This run uses the ASAP7 PDK with modified .lib files. The gates' delay, capacitance and power values were changed, so the results differ from those of the original ASAP7. The other PDK files (.lef, .gds, wire RC) are unchanged.

<file path="src/rtl/rice_core_if_stage.sv">
// rice_core_if_stage: instruction-fetch stage of the rice core pipeline.
// Keeps the fetch PC, issues word fetches under a credit limit, tags each
// request with its PC, buffers returned words and presents the IF result to
// decode. Flush redirects fetch and drops responses to pre-flush requests.
// Optional feature macro: RICE_CORE_IF_PREFETCH_EN (defined: two credits,
// one prefetch ahead; undefined: a single request outstanding or buffered).
module rice_core_if_stage #(
  parameter int unsigned     XLEN     = 32,
  parameter logic [XLEN-1:0] RESET_PC = '0
) (
  input  logic            i_clk,
  input  logic            i_rst,
  input  logic            i_stall,
  input  logic            i_flush,
  input  logic [XLEN-1:0] i_flush_pc,
  output logic            o_if_valid,
  output logic [XLEN-1:0] o_if_pc,
  output logic [31:0]     o_if_inst,
  output logic            o_inst_request_valid,
  input  logic            i_inst_request_ready,
  output logic [XLEN-1:0] o_inst_address,
  input  logic            i_inst_response_valid,
  input  logic [31:0]     i_inst_response_data
);

`ifdef RICE_CORE_IF_PREFETCH_EN
  localparam int unsigned MAX = 2;
`else
  localparam int unsigned MAX = 1;
`endif
  localparam int unsigned DEPTH = 2;
  localparam int unsigned CNT_W = 2;
  localparam int unsigned SUM_W = 3;

  typedef struct packed {
    logic [XLEN-1:0] pc;
    logic [31:0]     inst;
  } if_entry_t;

  logic [XLEN-1:0]  r_fetch_pc, w_fetch_pc_n;
  logic [CNT_W-1:0] r_out_cnt, w_out_cnt_n;
  logic [CNT_W-1:0] r_disc_cnt, w_disc_cnt_n;
  logic [CNT_W-1:0] r_buf_cnt, w_buf_cnt_n;
  logic [CNT_W-1:0] r_tag_cnt, w_tag_cnt_n;
  if_entry_t        r_buf [DEPTH];
  if_entry_t        w_buf_n [DEPTH];
  logic [XLEN-1:0]  r_tag [DEPTH];
  logic [XLEN-1:0]  w_tag_n [DEPTH];
  logic             r_if_valid, w_if_valid_n;
  logic [XLEN-1:0]  r_if_pc, w_if_pc_n;
  logic [31:0]      r_if_inst, w_if_inst_n;

  logic             w_req_valid;
  logic             w_accept;
  logic             w_resp;
  logic             w_keep;
  logic             w_load;
  if_entry_t        w_resp_entry;
  logic [CNT_W-1:0] w_tcnt;
  logic [CNT_W-1:0] w_bcnt;

  // Request credit: outstanding plus buffered words may not exceed MAX.
  assign w_req_valid  = !i_rst && !i_flush &&
                        ((SUM_W'(r_out_cnt) + SUM_W'(r_buf_cnt)) < SUM_W'(MAX));
  assign w_accept     = w_req_valid && i_inst_request_ready;
  // Responses with nothing outstanding (stale bus traffic after reset) are ignored.
  assign w_resp       = i_inst_response_valid && (r_out_cnt != '0);
  assign w_keep       = w_resp && !i_flush && (r_disc_cnt == '0);
  assign w_load       = !r_if_valid || !i_stall;
  assign w_resp_entry = '{pc: r_tag[0], inst: i_inst_response_data};

  // Next-state: flush first, otherwise counters, tag queue, buffer and IF result.
  always_comb begin
    w_fetch_pc_n = r_fetch_pc;
    w_out_cnt_n  = r_out_cnt;
    w_disc_cnt_n = r_disc_cnt;
    w_buf_n      = r_buf;
    w_buf_cnt_n  = r_buf_cnt;
    w_tag_n      = r_tag;
    w_tag_cnt_n  = r_tag_cnt;
    w_if_valid_n = r_if_valid;
    w_if_pc_n    = r_if_pc;
    w_if_inst_n  = r_if_inst;
    w_tcnt       = r_tag_cnt;
    w_bcnt       = r_buf_cnt;
    if (i_flush) begin
      w_fetch_pc_n = i_flush_pc;
      w_out_cnt_n  = r_out_cnt - CNT_W'(w_resp);
      w_disc_cnt_n = r_out_cnt - CNT_W'(w_resp);
      w_buf_cnt_n  = '0;
      w_tag_cnt_n  = '0;
      w_if_valid_n = 1'b0;
    end else begin
      if (w_accept) begin
        w_fetch_pc_n = r_fetch_pc + XLEN'(4);
      end
      w_out_cnt_n = r_out_cnt + CNT_W'(w_accept) - CNT_W'(w_resp);
      if (w_resp && (r_disc_cnt != '0)) begin
        w_disc_cnt_n = r_disc_cnt - CNT_W'(1);
      end
      // Tag queue: pop head for a kept response, append PC of an accepted request.
      if (w_keep) begin
        w_tag_n[0] = r_tag[1];
        w_tcnt     = r_tag_cnt - CNT_W'(1);
      end
      if (w_accept) begin
        w_tag_n[w_tcnt[0]] = r_fetch_pc;
        w_tcnt             = w_tcnt + CNT_W'(1);
      end
      w_tag_cnt_n = w_tcnt;
      // IF result takes buffer head, else bypasses the arriving response.
      if (w_load) begin
        if (r_buf_cnt != '0) begin
          w_if_valid_n = 1'b1;
          w_if_pc_n    = r_buf[0].pc;
          w_if_inst_n  = r_buf[0].inst;
          w_buf_n[0]   = r_buf[1];
          w_bcnt       = r_buf_cnt - CNT_W'(1);
        end else if (w_keep) begin
          w_if_valid_n = 1'b1;
          w_if_pc_n    = w_resp_entry.pc;
          w_if_inst_n  = w_resp_entry.inst;
        end else begin
          w_if_valid_n = 1'b0;
        end
      end
      if (w_keep && !(w_load && (r_buf_cnt == '0))) begin
        w_buf_n[w_bcnt[0]] = w_resp_entry;
        w_bcnt             = w_bcnt + CNT_W'(1);
      end
      w_buf_cnt_n = w_bcnt;
    end
  end

  // State registers with synchronous reset.
  always_ff @(posedge i_clk) begin
    if (i_rst) begin
      r_fetch_pc <= RESET_PC;
      r_out_cnt  <= '0;
      r_disc_cnt <= '0;
      r_buf_cnt  <= '0;
      r_tag_cnt  <= '0;
      r_if_valid <= 1'b0;
      r_if_pc    <= '0;
      r_if_inst  <= '0;
      for (int i = 0; i < int'(DEPTH); i++) begin
        r_buf[i] <= '0;
        r_tag[i] <= '0;
      end
    end else begin
      r_fetch_pc <= w_fetch_pc_n;
      r_out_cnt  <= w_out_cnt_n;
      r_disc_cnt <= w_disc_cnt_n;
      r_buf_cnt  <= w_buf_cnt_n;
      r_tag_cnt  <= w_tag_cnt_n;
      r_if_valid <= w_if_valid_n;
      r_if_pc    <= w_if_pc_n;
      r_if_inst  <= w_if_inst_n;
      r_buf      <= w_buf_n;
      r_tag      <= w_tag_n;
    end
  end

  assign o_if_valid           = r_if_valid;
  assign o_if_pc              = r_if_pc;
  assign o_if_inst            = r_if_inst;
  assign o_inst_request_valid = w_req_valid;
  assign o_inst_address       = r_fetch_pc;

endmodule
</file>
<file path="config.mk">
export PLATFORM = asap7
export DESIGN_NAME = rice_core_if_stage
export DESIGN_NICKNAME = d
export VERILOG_FILES = /design/src/rtl/rice_core_if_stage.sv
export SDC_FILE = /design/constraint.sdc
export NUM_CORES = 1
export LEC_CHECK = 0
export ABC_AREA = 1
export BUFFER_PORTS_ARGS = -buffer_cell BUFx2_ASAP7_75t_R
export CORE_MARGIN = 1
export CORE_UTILIZATION = 53
export CORNER = WC
export CTS_BUF_LIST = BUFx4_ASAP7_75t_R
export DETAILED_ROUTE_END_ITERATION = 8
export GPL_ROUTABILITY_DRIVEN = 1
export PLACE_DENSITY = 0.74
export SYNTH_ARGS = -nofsm -noshare
export SYNTH_HDL_FRONTEND = slang
export SYNTH_SLANG_ARGS = --single-unit
export WC_NLDM_LIB_FILES = /design/modified/asap7sc7p5t_AO_RVT_SS_nldm_211120.lib /design/modified/asap7sc7p5t_INVBUF_RVT_SS_nldm_220122.lib /design/modified/asap7sc7p5t_OA_RVT_SS_nldm_211120.lib /design/modified/asap7sc7p5t_SIMPLE_RVT_SS_nldm_211120.lib /design/modified/asap7sc7p5t_SEQ_RVT_SS_nldm_220123.lib
</file>
<file path="constraint.sdc">
# times in ps, capacitances in fF
create_clock -name i_clk -period 1115 [get_ports i_clk]
set_input_delay 55.75 -clock i_clk [delete_from_list [all_inputs] [get_ports i_clk]]
set_output_delay 55.75 -clock i_clk [all_outputs]
set_load 0.5 [all_outputs]
</file>
<file path="asap7_excerpts/config.mk">
# Some lines of asap7/config.mk
# A value set with ?= is a default, which the design's own settings replace.
export DONT_USE_CELLS          = *x1p*_ASAP7* *xp*_ASAP7*
export DONT_USE_CELLS          += SDF* ICG*
export IO_PLACER_H             ?= M4
export IO_PLACER_V             ?= M5
export PLACE_DENSITY ?= 0.60
export MIN_ROUTING_LAYER       ?= M2
export MIN_CLK_ROUTING_LAYER   ?= M4
export MAX_ROUTING_LAYER       ?= M7
</file>
<file path="asap7_excerpts/tech.lef">
# Some lines of asap7/lef/asap7_tech_1x_201209.lef
LAYER M2
  TYPE ROUTING ;
  DIRECTION HORIZONTAL ;
  WIDTH 0.018 ;
  PITCH 0.045 0.036 ;
END M2
LAYER M3
  TYPE ROUTING ;
  DIRECTION VERTICAL ;
  PITCH 0.036 ;
  WIDTH 0.018 ;
END M3
LAYER M4
  TYPE ROUTING ;
  DIRECTION HORIZONTAL ;
  PITCH 0.048 ;
  WIDTH 0.024 ;
END M4
LAYER M5
  TYPE ROUTING ;
  DIRECTION VERTICAL ;
  PITCH 0.048 ;
  WIDTH 0.024 ;
END M5
LAYER M6
  TYPE ROUTING ;
  DIRECTION HORIZONTAL ;
  PITCH 0.064 ;
  WIDTH 0.032 ;
END M6
LAYER M7
  TYPE ROUTING ;
  DIRECTION VERTICAL ;
  PITCH 0.064 ;
  WIDTH 0.032 ;
  TYPE ROUTING ;
  DIRECTION VERTICAL ;
END M7
# Some lines of asap7/lef/asap7sc7p5t_28_R_1x_220121a.lef
SITE asap7sc7p5t
  CLASS CORE ;
  SIZE 0.054 BY 0.270 ;
END asap7sc7p5t
</file>
<file path="asap7_excerpts/setRC.tcl">
# Some lines of asap7/setRC.tcl
# Resistance in kohm and capacitance in fF, per um of wire. Final timing uses extracted values instead.
set_layer_rc -layer M2 -resistance 4.62311E-02 -capacitance 1.84542E-01
set_layer_rc -layer M3 -resistance 3.63251E-02 -capacitance 1.53955E-01
set_layer_rc -layer M4 -resistance 2.03083E-02 -capacitance 1.89434E-01
set_layer_rc -layer M5 -resistance 1.93005E-02 -capacitance 1.71593E-01
set_layer_rc -layer M6 -resistance 1.18619E-02 -capacitance 1.76146E-01
set_layer_rc -layer M7 -resistance 1.25311E-02 -capacitance 1.47030E-01
set_wire_rc -signal -resistance 3.23151E-02 -capacitance 1.73323E-01
set_wire_rc -clock -resistance 5.13971E-02 -capacitance 1.44549E-01
</file>
<file path="asap7_excerpts/modified/cells.lib">
/* modified .lib: these are not the original PDK's values */
/* An excerpt, not the whole library; the values are the modified ones that the flow read. It holds,
   for a selection of cell families, the type with the most total area after synthesis. Some cells
   of the worst setup path after synthesis are included. Some of that path's arcs have their delay
   table, with only the index points near the path's slews and loads. The other tables are samples,
   cut to their first index points. All files have the units and conditions of the first. Everything
   else is left out. */
/* /design/modified/asap7sc7p5t_AO_RVT_SS_nldm_211120.lib (modified) */
library (asap7sc7p5t_AO_RVT_SS_nldm_211120) {
  delay_model : table_lookup;
  capacitive_load_unit (1,ff);
  leakage_power_unit : "1pW";
  time_unit : "1ps";
  voltage_unit : "1V";
  nom_voltage : 0.63;
  lu_table_template (delay_template_7x7_x1) {
    variable_1 : input_net_transition;
    variable_2 : total_output_net_capacitance;
  }
  power_lut_template (power_template_7x7_x1) {
    variable_1 : input_transition_time;
    variable_2 : total_output_net_capacitance;
  }
  cell (AOI21x1_ASAP7_75t_R) {
    area : 0.11664;
    leakage_power () {
      value : 1374.67;
    }
    pin (Y) {
      direction : output;
      function : "(!A1 * !B) + (!A2 * !B)";
      max_capacitance : 23.04;
      timing () {
        related_pin : "A2";
        timing_sense : negative_unate;
        timing_type : combinational;
        cell_rise (delay_template_7x7_x1) {
          index_1 ("10, 20, 40");
          index_2 ("0.36, 0.72");
          values ( \
            "13.2121, 15.4415", \
            "15.6028, 17.881", \
            "18.9632, 21.7" \
          );
        }
      }
      internal_power () {
        related_pin : "B";
        when : "(!A1 * !A2)";
        rise_power (power_template_7x7_x1) {
          index_1 ("5, 10");
          index_2 ("0.36, 0.72, 1.44");
          values ( \
            "0.190619, 0.192954, 0.195224", \
            "0.187334, 0.188572, 0.191785" \
          );
        }
      }
    }
    pin (A1) {
      direction : input;
      capacitance : 1.1221;
      rise_capacitance : 1.11268;
      fall_capacitance : 1.1221;
    }
    pin (A2) {
      direction : input;
      capacitance : 0.965034;
      rise_capacitance : 0.965034;
      fall_capacitance : 0.962582;
    }
    pin (B) {
      direction : input;
      capacitance : 1.16232;
      rise_capacitance : 1.16232;
      fall_capacitance : 1.16002;
    }
  }
}
/* /design/modified/asap7sc7p5t_INVBUF_RVT_SS_nldm_220122.lib (modified) */
library (asap7sc7p5t_INVBUF_RVT_SS_nldm_211120) {
  lu_table_template (delay_template_7x7_x1) {
    variable_1 : input_net_transition;
    variable_2 : total_output_net_capacitance;
  }
  cell (BUFx2_ASAP7_75t_R) {
    area : 0.0729;
    leakage_power () {
      value : 1188.12;
    }
    pin (Y) {
      direction : output;
      function : "A";
      max_capacitance : 92.16;
      timing () {
        related_pin : "A";
        timing_sense : positive_unate;
        timing_type : combinational;
        cell_rise (delay_template_7x7_x1) {
          index_1 ("10, 20, 40, 80");
          index_2 ("2.88, 5.76, 11.52, 23.04");
          values ( \
            "23.7192, 30.8901, 44.9629, 72.6292", \
            "26.3778, 33.6299, 47.6475, 75.3983", \
            "31.4969, 38.7558, 52.7105, 80.4682", \
            "39.2524, 46.6064, 60.6594, 88.326" \
          );
        }
      }
    }
    pin (A) {
      direction : input;
      capacitance : 0.450785;
      rise_capacitance : 0.450785;
      fall_capacitance : 0.450674;
    }
  }
  cell (INVx1_ASAP7_75t_R) {
    area : 0.04374;
    leakage_power () {
      value : 551.583;
    }
    pin (Y) {
      direction : output;
      function : "!A";
      max_capacitance : 46.08;
      timing () {
        related_pin : "A";
        timing_sense : negative_unate;
        timing_type : combinational;
        cell_fall (delay_template_7x7_x1) {
          index_1 ("40, 80, 160");
          index_2 ("1.44, 2.88, 5.76");
          values ( \
            "19.5328, 26.4971, 38.0742", \
            "26.7716, 36.5431, 50.9155", \
            "36.4119, 49.8767, 70.2779" \
          );
        }
      }
    }
    pin (A) {
      direction : input;
      capacitance : 0.735033;
      rise_capacitance : 0.735033;
      fall_capacitance : 0.734202;
    }
  }
}
/* /design/modified/asap7sc7p5t_OA_RVT_SS_nldm_211120.lib (modified) */
library (asap7sc7p5t_OA_RVT_SS_nldm_211120) {
  lu_table_template (delay_template_7x7_x1) {
    variable_1 : input_net_transition;
    variable_2 : total_output_net_capacitance;
  }
  cell (OA21x2_ASAP7_75t_R) {
    area : 0.10206;
    leakage_power () {
      value : 1547.32;
    }
    pin (Y) {
      direction : output;
      function : "(A1 * B) + (A2 * B)";
      max_capacitance : 92.16;
      timing () {
        related_pin : "A1";
        timing_sense : positive_unate;
        timing_type : combinational;
        cell_rise (delay_template_7x7_x1) {
          index_1 ("5, 10, 20");
          index_2 ("1.44, 2.88, 5.76");
          values ( \
            "31.1032, 37.0795, 47.5104", \
            "32.6803, 38.6648, 49.0991", \
            "36.2361, 42.1921, 52.6343" \
          );
        }
      }
    }
    pin (A1) {
      direction : input;
      capacitance : 0.646386;
      rise_capacitance : 0.640497;
      fall_capacitance : 0.646386;
    }
    pin (A2) {
      direction : input;
      capacitance : 0.684084;
      rise_capacitance : 0.684084;
      fall_capacitance : 0.683103;
    }
    pin (B) {
      direction : input;
      capacitance : 0.669826;
      rise_capacitance : 0.669826;
      fall_capacitance : 0.662189;
    }
  }
}
/* /design/modified/asap7sc7p5t_SIMPLE_RVT_SS_nldm_211120.lib (modified) */
library (asap7sc7p5t_SIMPLE_RVT_SS_nldm_211120) {
  lu_table_template (delay_template_7x7_x1) {
    variable_1 : input_net_transition;
    variable_2 : total_output_net_capacitance;
  }
  power_lut_template (power_template_7x7_x1) {
    variable_1 : input_transition_time;
    variable_2 : total_output_net_capacitance;
  }
  cell (AND2x2_ASAP7_75t_R) {
    area : 0.08748;
    leakage_power () {
      value : 1580.92;
    }
    pin (Y) {
      direction : output;
      function : "(A * B)";
      max_capacitance : 92.16;
      timing () {
        related_pin : "A";
        timing_sense : positive_unate;
        timing_type : combinational;
        cell_rise (delay_template_7x7_x1) {
          index_1 ("5, 10");
          index_2 ("1.44, 2.88");
          values ( \
            "35.1312, 42.1754", \
            "36.9015, 43.9423" \
          );
        }
      }
    }
    pin (A) {
      direction : input;
      capacitance : 0.554895;
      rise_capacitance : 0.554895;
      fall_capacitance : 0.542071;
    }
    pin (B) {
      direction : input;
      capacitance : 0.608081;
      rise_capacitance : 0.607461;
      fall_capacitance : 0.608081;
    }
  }
  cell (NAND2x1_ASAP7_75t_R) {
    area : 0.08748;
    leakage_power () {
      value : 866.915;
    }
    pin (Y) {
      direction : output;
      function : "(!A) + (!B)";
      max_capacitance : 46.08;
      timing () {
        related_pin : "A";
        timing_sense : negative_unate;
        timing_type : combinational;
        cell_fall (delay_template_7x7_x1) {
          index_1 ("10, 20, 40, 80");
          index_2 ("0.72, 1.44, 2.88");
          values ( \
            "10.468, 13.275, 18.8062", \
            "12.7739, 15.7525, 21.3207", \
            "15.9439, 19.5137, 25.8471", \
            "20.2934, 25.0089, 32.7826" \
          );
        }
      }
      internal_power () {
        related_pin : "B";
        rise_power (power_template_7x7_x1) {
          index_1 ("5, 10, 20");
          index_2 ("0.72, 1.44, 2.88");
          values ( \
            "0.185801, 0.191612, 0.19584", \
            "0.17817, 0.185447, 0.190487", \
            "0.172244, 0.17617, 0.183517" \
          );
        }
      }
    }
    pin (A) {
      direction : input;
      capacitance : 0.989642;
      rise_capacitance : 0.989642;
      fall_capacitance : 0.954889;
    }
    pin (B) {
      direction : input;
      capacitance : 0.989155;
      rise_capacitance : 0.989057;
      fall_capacitance : 0.989155;
    }
  }
  cell (NOR2x1_ASAP7_75t_R) {
    area : 0.08748;
    leakage_power () {
      value : 1541.88;
    }
    pin (Y) {
      direction : output;
      function : "(!A * !B)";
      max_capacitance : 46.08;
      timing () {
        related_pin : "A";
        timing_sense : negative_unate;
        timing_type : combinational;
        cell_rise (delay_template_7x7_x1) {
          index_1 ("20, 40");
          index_2 ("1.44, 2.88");
          values ( \
            "19.6535, 27.5523", \
            "23.7222, 32.0209" \
          );
        }
      }
    }
    pin (A) {
      direction : input;
      capacitance : 1.05303;
      rise_capacitance : 1.02266;
      fall_capacitance : 1.05303;
    }
    pin (B) {
      direction : input;
      capacitance : 1.07033;
      rise_capacitance : 1.07033;
      fall_capacitance : 1.0684;
    }
  }
  cell (OR2x2_ASAP7_75t_R) {
    area : 0.08748;
    leakage_power () {
      value : 1837.36;
    }
    pin (Y) {
      direction : output;
      function : "(A) + (B)";
      max_capacitance : 92.16;
      timing () {
        related_pin : "A";
        timing_sense : positive_unate;
        timing_type : combinational;
        cell_rise (delay_template_7x7_x1) {
          index_1 ("5, 10");
          index_2 ("1.44, 2.88");
          values ( \
            "33.1309, 39.87", \
            "35.5225, 42.2553" \
          );
        }
      }
    }
    pin (A) {
      direction : input;
      capacitance : 0.55345;
      rise_capacitance : 0.543632;
      fall_capacitance : 0.55345;
    }
    pin (B) {
      direction : input;
      capacitance : 0.569581;
      rise_capacitance : 0.569581;
      fall_capacitance : 0.568404;
    }
  }
  cell (XOR2x2_ASAP7_75t_R) {
    area : 0.16038;
    leakage_power () {
      value : 4114.41;
    }
    pin (Y) {
      direction : output;
      function : "(A * !B) + (!A * B)";
      max_capacitance : 92.16;
      timing () {
        related_pin : "A";
        timing_sense : positive_unate;
        timing_type : combinational;
        when : "!B";
        cell_rise (delay_template_7x7_x1) {
          index_1 ("5, 10, 20");
          index_2 ("1.44, 2.88");
          values ( \
            "31.4247, 37.2331", \
            "32.8103, 38.6063", \
            "35.1973, 40.9931" \
          );
        }
      }
    }
    pin (A) {
      direction : input;
      capacitance : 1.04212;
      rise_capacitance : 0.963714;
      fall_capacitance : 1.04212;
    }
    pin (B) {
      direction : input;
      capacitance : 1.10842;
      rise_capacitance : 1.10842;
      fall_capacitance : 1.09858;
    }
  }
}
/* /design/modified/asap7sc7p5t_SEQ_RVT_SS_nldm_220123.lib (modified) */
library (asap7sc7p5t_SEQ_RVT_SS_nldm_220123) {
  lu_table_template (delay_template_7x7) {
    variable_1 : input_net_transition;
    variable_2 : total_output_net_capacitance;
  }
  power_lut_template (passive_power_template_7x1) {
    variable_1 : input_transition_time;
  }
  cell (DFFHQNx1_ASAP7_75t_R) {
    area : 0.2916;
    leakage_power () {
      value : 3588.99;
    }
    pin (QN) {
      direction : output;
      function : "IQN";
      max_capacitance : 46.08;
      timing () {
        related_pin : "CLK";
        timing_sense : non_unate;
        timing_type : rising_edge;
        cell_fall (delay_template_7x7) {
          index_1 ("5, 10");
          index_2 ("2.88, 5.76");
          values ( \
            "102.072, 123.587", \
            "104.131, 125.651" \
          );
        }
      }
    }
    pin (CLK) {
      direction : input;
      capacitance : 0.415373;
      rise_capacitance : 0.415307;
      fall_capacitance : 0.415373;
      internal_power () {
        when : "(!D * !QN)";
        fall_power (passive_power_template_7x1) {
          index_1 ("5, 10");
          values ( \
            "0.546075, 0.543531" \
          );
        }
      }
    }
    pin (D) {
      direction : input;
      capacitance : 0.487995;
      rise_capacitance : 0.487995;
      fall_capacitance : 0.482351;
    }
    ff (IQN,IQNN) {
      clocked_on : "CLK";
      next_state : "!D";
    }
  }
}
</file>
Results with the modified .lib:
Cells and area after synthesis, for the excerpt's cell types:

Instances and area
* DFFHQNx1: number 296, total area 86.314 um^2
* NAND2x1: number 481, total area 42.078 um^2
* AOI21x1: number 229, total area 26.711 um^2
* NOR2x1: number 228, total area 19.945 um^2
* INVx1: number 288, total area 12.597 um^2
* BUFx2: number 120, total area 8.748 um^2
* OA21x2: number 74, total area 7.552 um^2
* XOR2x2: number 3, total area 0.481 um^2
* AND2x2: number 3, total area 0.262 um^2
* OR2x2: number 3, total area 0.262 um^2
* types not in the excerpt (19): number 349, total area 41.145 um^2
* total: number 2074, total area 246.096 um^2

Cell delays on the worst setup path before layout:

OpenSTA, ideal clock, no wires.

* kind: flip-flop to flip-flop
* clock arrival at the launching flip-flop: 0.0 ps

Arc by arc
* DFFHQNx1: timing arc CLK -> QN, edges rise -> fall, input transition 0.0 ps, load capacitance 4.83 fF, arc delay 114.5 ps
* NAND2x2: timing arc B -> Y, edges fall -> rise, input transition 82.5 ps, load capacitance 4.27 fF, arc delay 40.4 ps
* INVx1: timing arc A -> Y, edges rise -> fall, input transition 46.8 ps, load capacitance 2.56 fF, arc delay 26.5 ps
* NOR2x1: timing arc A -> Y, edges fall -> rise, input transition 29.4 ps, load capacitance 1.75 fF, arc delay 23.3 ps
* BUFx2: timing arc A -> Y, edges rise -> rise, input transition 31.5 ps, load capacitance 6.66 fF, arc delay 38.8 ps
* BUFx2: timing arc A -> Y, edges rise -> rise, input transition 39.5 ps, load capacitance 9.89 fF, arc delay 48.6 ps
* NAND2x1: timing arc B -> Y, edges rise -> fall, input transition 56.5 ps, load capacitance 0.58 fF, arc delay 16.1 ps
* AO21x1: timing arc B -> Y, edges fall -> fall, input transition 18.1 ps, load capacitance 0.99 fF, arc delay 34.4 ps
* NAND2x1: timing arc B -> Y, edges fall -> rise, input transition 17.1 ps, load capacitance 0.99 fF, arc delay 15.9 ps
* NAND2x1: timing arc A -> Y, edges rise -> fall, input transition 22.8 ps, load capacitance 0.96 fF, arc delay 14.2 ps
* AOI21x1: timing arc A2 -> Y, edges fall -> rise, input transition 21.2 ps, load capacitance 0.49 fF, arc delay 16.6 ps

* data arrival time: 389.4 ps
* data required time: 1081.2 ps
* path slack: 691.7 ps

Results with the modified .lib:
==> flow_summary.ini <==
[place]
portBuffers = 167
gp_congestion = 0.534
dp_hpwl_um = 3130

[timing]
rsz0062_at_grt = no
fmax_mhz = 1420
fin_crit_ps = 707
final-setup-viol-count = 0
slew_headroom = 0.119
min_period_over_period = 0.634
skew_ps = 7.39
fin_setup_tns_ps = 0
final_max_slew_viol_count = 0
tightest_slew_ps = 282
hold_violations = 0

[setup_path]
critical_path_class = flip-flop to flip-flop
crit_family = buffers and inverters
slowest_delay_ps = 115
endpoint_kind = flip-flop
cp_max_fo = 65
cp.arrival_ps = 794
path_cells = NAND2x1, NOR2x1, NAND2x2, BUFx3, NOR2x1, OAI21x1, BUFx6f, INVx4, BUFx3, NAND2x1, AOI21x1
required_ps = 1202
critical_path_buf_inv_count = 4
crit_path_start_kind = flip-flop
cp_slowest_cell = DFFHQNx1

[cts]
cts_buffers = 55
clk_path_buf_depth = 3
cts-resized-gates = 0
cts_setup_buffers = 0
clock_latency_ps = 107
cts.sinks = 296
clk_pin_slew_worst_paths_ps = 19
cts_tree = done
holdBufCountCts = 108
htreeDepth = 2
cts-root-buf = BUFx4

[floorplanning]
io_pins = 168
rows = 79
dieHeight_um = 23.5
core_um2 = 458
die_w_um = 23.5
initial_core_util = 0.537
die_area_um2 = 555

[synth]
synth-seq-cells = 296
syn_inst = 2074
yosysUniqueCellTypes = 29
syn_area_um2 = 246
yosysWarnings = 1
synthFlopType = DFFHQNx1
syn-num-nets = 2144
syn_area_per_cell_um2 = 0.119
synthArstFlopShare = 0
ys_seq_area_frac = 0.351

[detailed_routing]
wirelength_um = 4750
drt_iter0_drc = 305
wire_per_inst_um = 1.92
wl_m3_um = 2230
vias = 16900
vias_per_cell = 6.84
drtPass1Iterations = 4
antenna_left = 0
drc = 0
dr_wl_m4_um = 407
m2_length_um = 1960

[grt]
grt_pass1_vias = 15800
grt_max_degree = 105
grt_pass1_wl_um = 7630
track_usage = 0.103
grt_overflow = 0

[power]
intPower_mw = 0.432
power_density_nw_per_um2 = 2050
pwr-share-clk = 0.333
leakage_nw = 2780
p_sw_mw = 0.120
power_mw = 0.554
combPwrFrac = 0.102
ir_drop_uv = 748
p_sw_frac = 0.216
power_frac_seq = 0.564

[min_path]
hp-class = primary input to flip-flop

[cells_and_area]
final_common_cell = NAND2x1
final_cell_mix = 481 x NAND2x1, 296 x INVx1, 296 x DFFHQNx1
final_nets = 2355
final_util = 0.590
antenna_cells = 0
area_growth_pct = 9.94
nFillCells = 2439
drive_gt1_frac = 0.209

[run_status]
outcome = finished clean

[job]
max_cap_violations = 0
power groups by stage:
stage	clock network, mW	registers (mW)	logic (mW)
2_1_floorplan	0	0.320	0.0412
3_3_place_gp	0	0.321	0.0506
3_5_place_dp	0	0.321	0.0509
4_1_cts	0.187	0.313	0.0561
5_1_grt	0.197	0.312	0.0594
6_report	0.185	0.313	0.0566
worst register-to-register path, stage by stage, from the launching register on:
cell and delay [ps]:
DFFHQNx1 115, NAND2x1 30, NOR2x1 22, NAND2x2 19
BUFx3 77, NOR2x1 71, OAI21x1 30, BUFx6f 73
INVx4 106, BUFx3 89, NAND2x1 41, AOI21x1 16
layer usage:
layer | GRT usage | share of wire | up-vias
M1 | - | - | 6926
M2 | 0.250 | 0.41 | 9096
M3 | 0.200 | 0.47 | 731
M4 | 0.0293 | 0.086 | 159
M5 | 0.0244 | 0.031 | 0
M6 | 0 | 0 | 0
M7 | 0 | 0 | -
cells by family after synthesis:
| group | after synthesis | share of synthesized area |
|---|---|---|
| flops | 296 | 0.351 |
| buf+inv | 444 | 0.100 |
| xor+xnor | 5 | 0.00326 |
| simple gates | 750 | 0.276 |
| compound gates | 579 | 0.270 |
area by class of cell:
cell class | count | area [µm²] | area share
Clock inverter | 11 | 0.510 | 0.00189
Timing Repair Buffer | 307 | 23.3 | 0.0860
Multi-Input combinational cell | 1334 | 135 | 0.500
Sequential cell | 296 | 86.3 | 0.319
Inverter | 291 | 12.9 | 0.0475
Clock buffer | 77 | 7.86 | 0.0290
Tap cell | 158 | 4.61 | 0.0170
path summary, 6_finish.rpt:
| path | start | to | slack [ps] | cells past startpoint |
|---|---|---|---|---|
| worst max register to register | r_disc_cnt[0] | r_buf[116] | 408 | 11 |
| worst min-delay path | i_flush_pc[2] | o_inst_address[2] | 10 | 5 |
| worst min register to register | r_buf[57] | r_buf[57] | 87 | 1 |
| worst max-delay path | r_disc_cnt[0] | r_buf[116] | 408 | 11 |
stage by stage:
step                instances  hold slack (ps)  area (µm²)  setup WS (ps)
floorplan                2074             61.3         246            692
global placement         2267             82.8         254            429
detailed placement       2267             83.3         254            422
CTS                      2463            0.133         270            412
global route             2474           0.0603         271            383
finish                   2474             9.52         271            408
Yosys cell counts (all sizes together), types with 2 or more instances:
cell      n  area share
AND2      3      0.0011
AND3      3      0.0011
AO21    152       0.054
AOI21   229        0.11
AOI211   63       0.045
AOI22    24       0.014
BUF     153       0.048
DFFHQN  296        0.35
INV     291       0.052
NAND2   483        0.17
NAND3    22       0.015
NOR2    232       0.083
NOR3      2      0.0013
OA21     74       0.031
OAI21    35       0.017
OR2       3      0.0011
OR3       2     0.00071
XNOR2     2      0.0013
XOR2      3      0.0020
sequential cells by signal, indices dropped and copies added (netlist names):
signal          cells
o_if_inst          32
o_if_pc            32
o_if_valid          1
o_inst_address     32
r_buf             128
r_buf_cnt           2
r_disc_cnt          2
r_out_cnt           2
r_tag              64
r_tag_cnt           1
No activity file was read; power rests on OpenSTA's default activity.
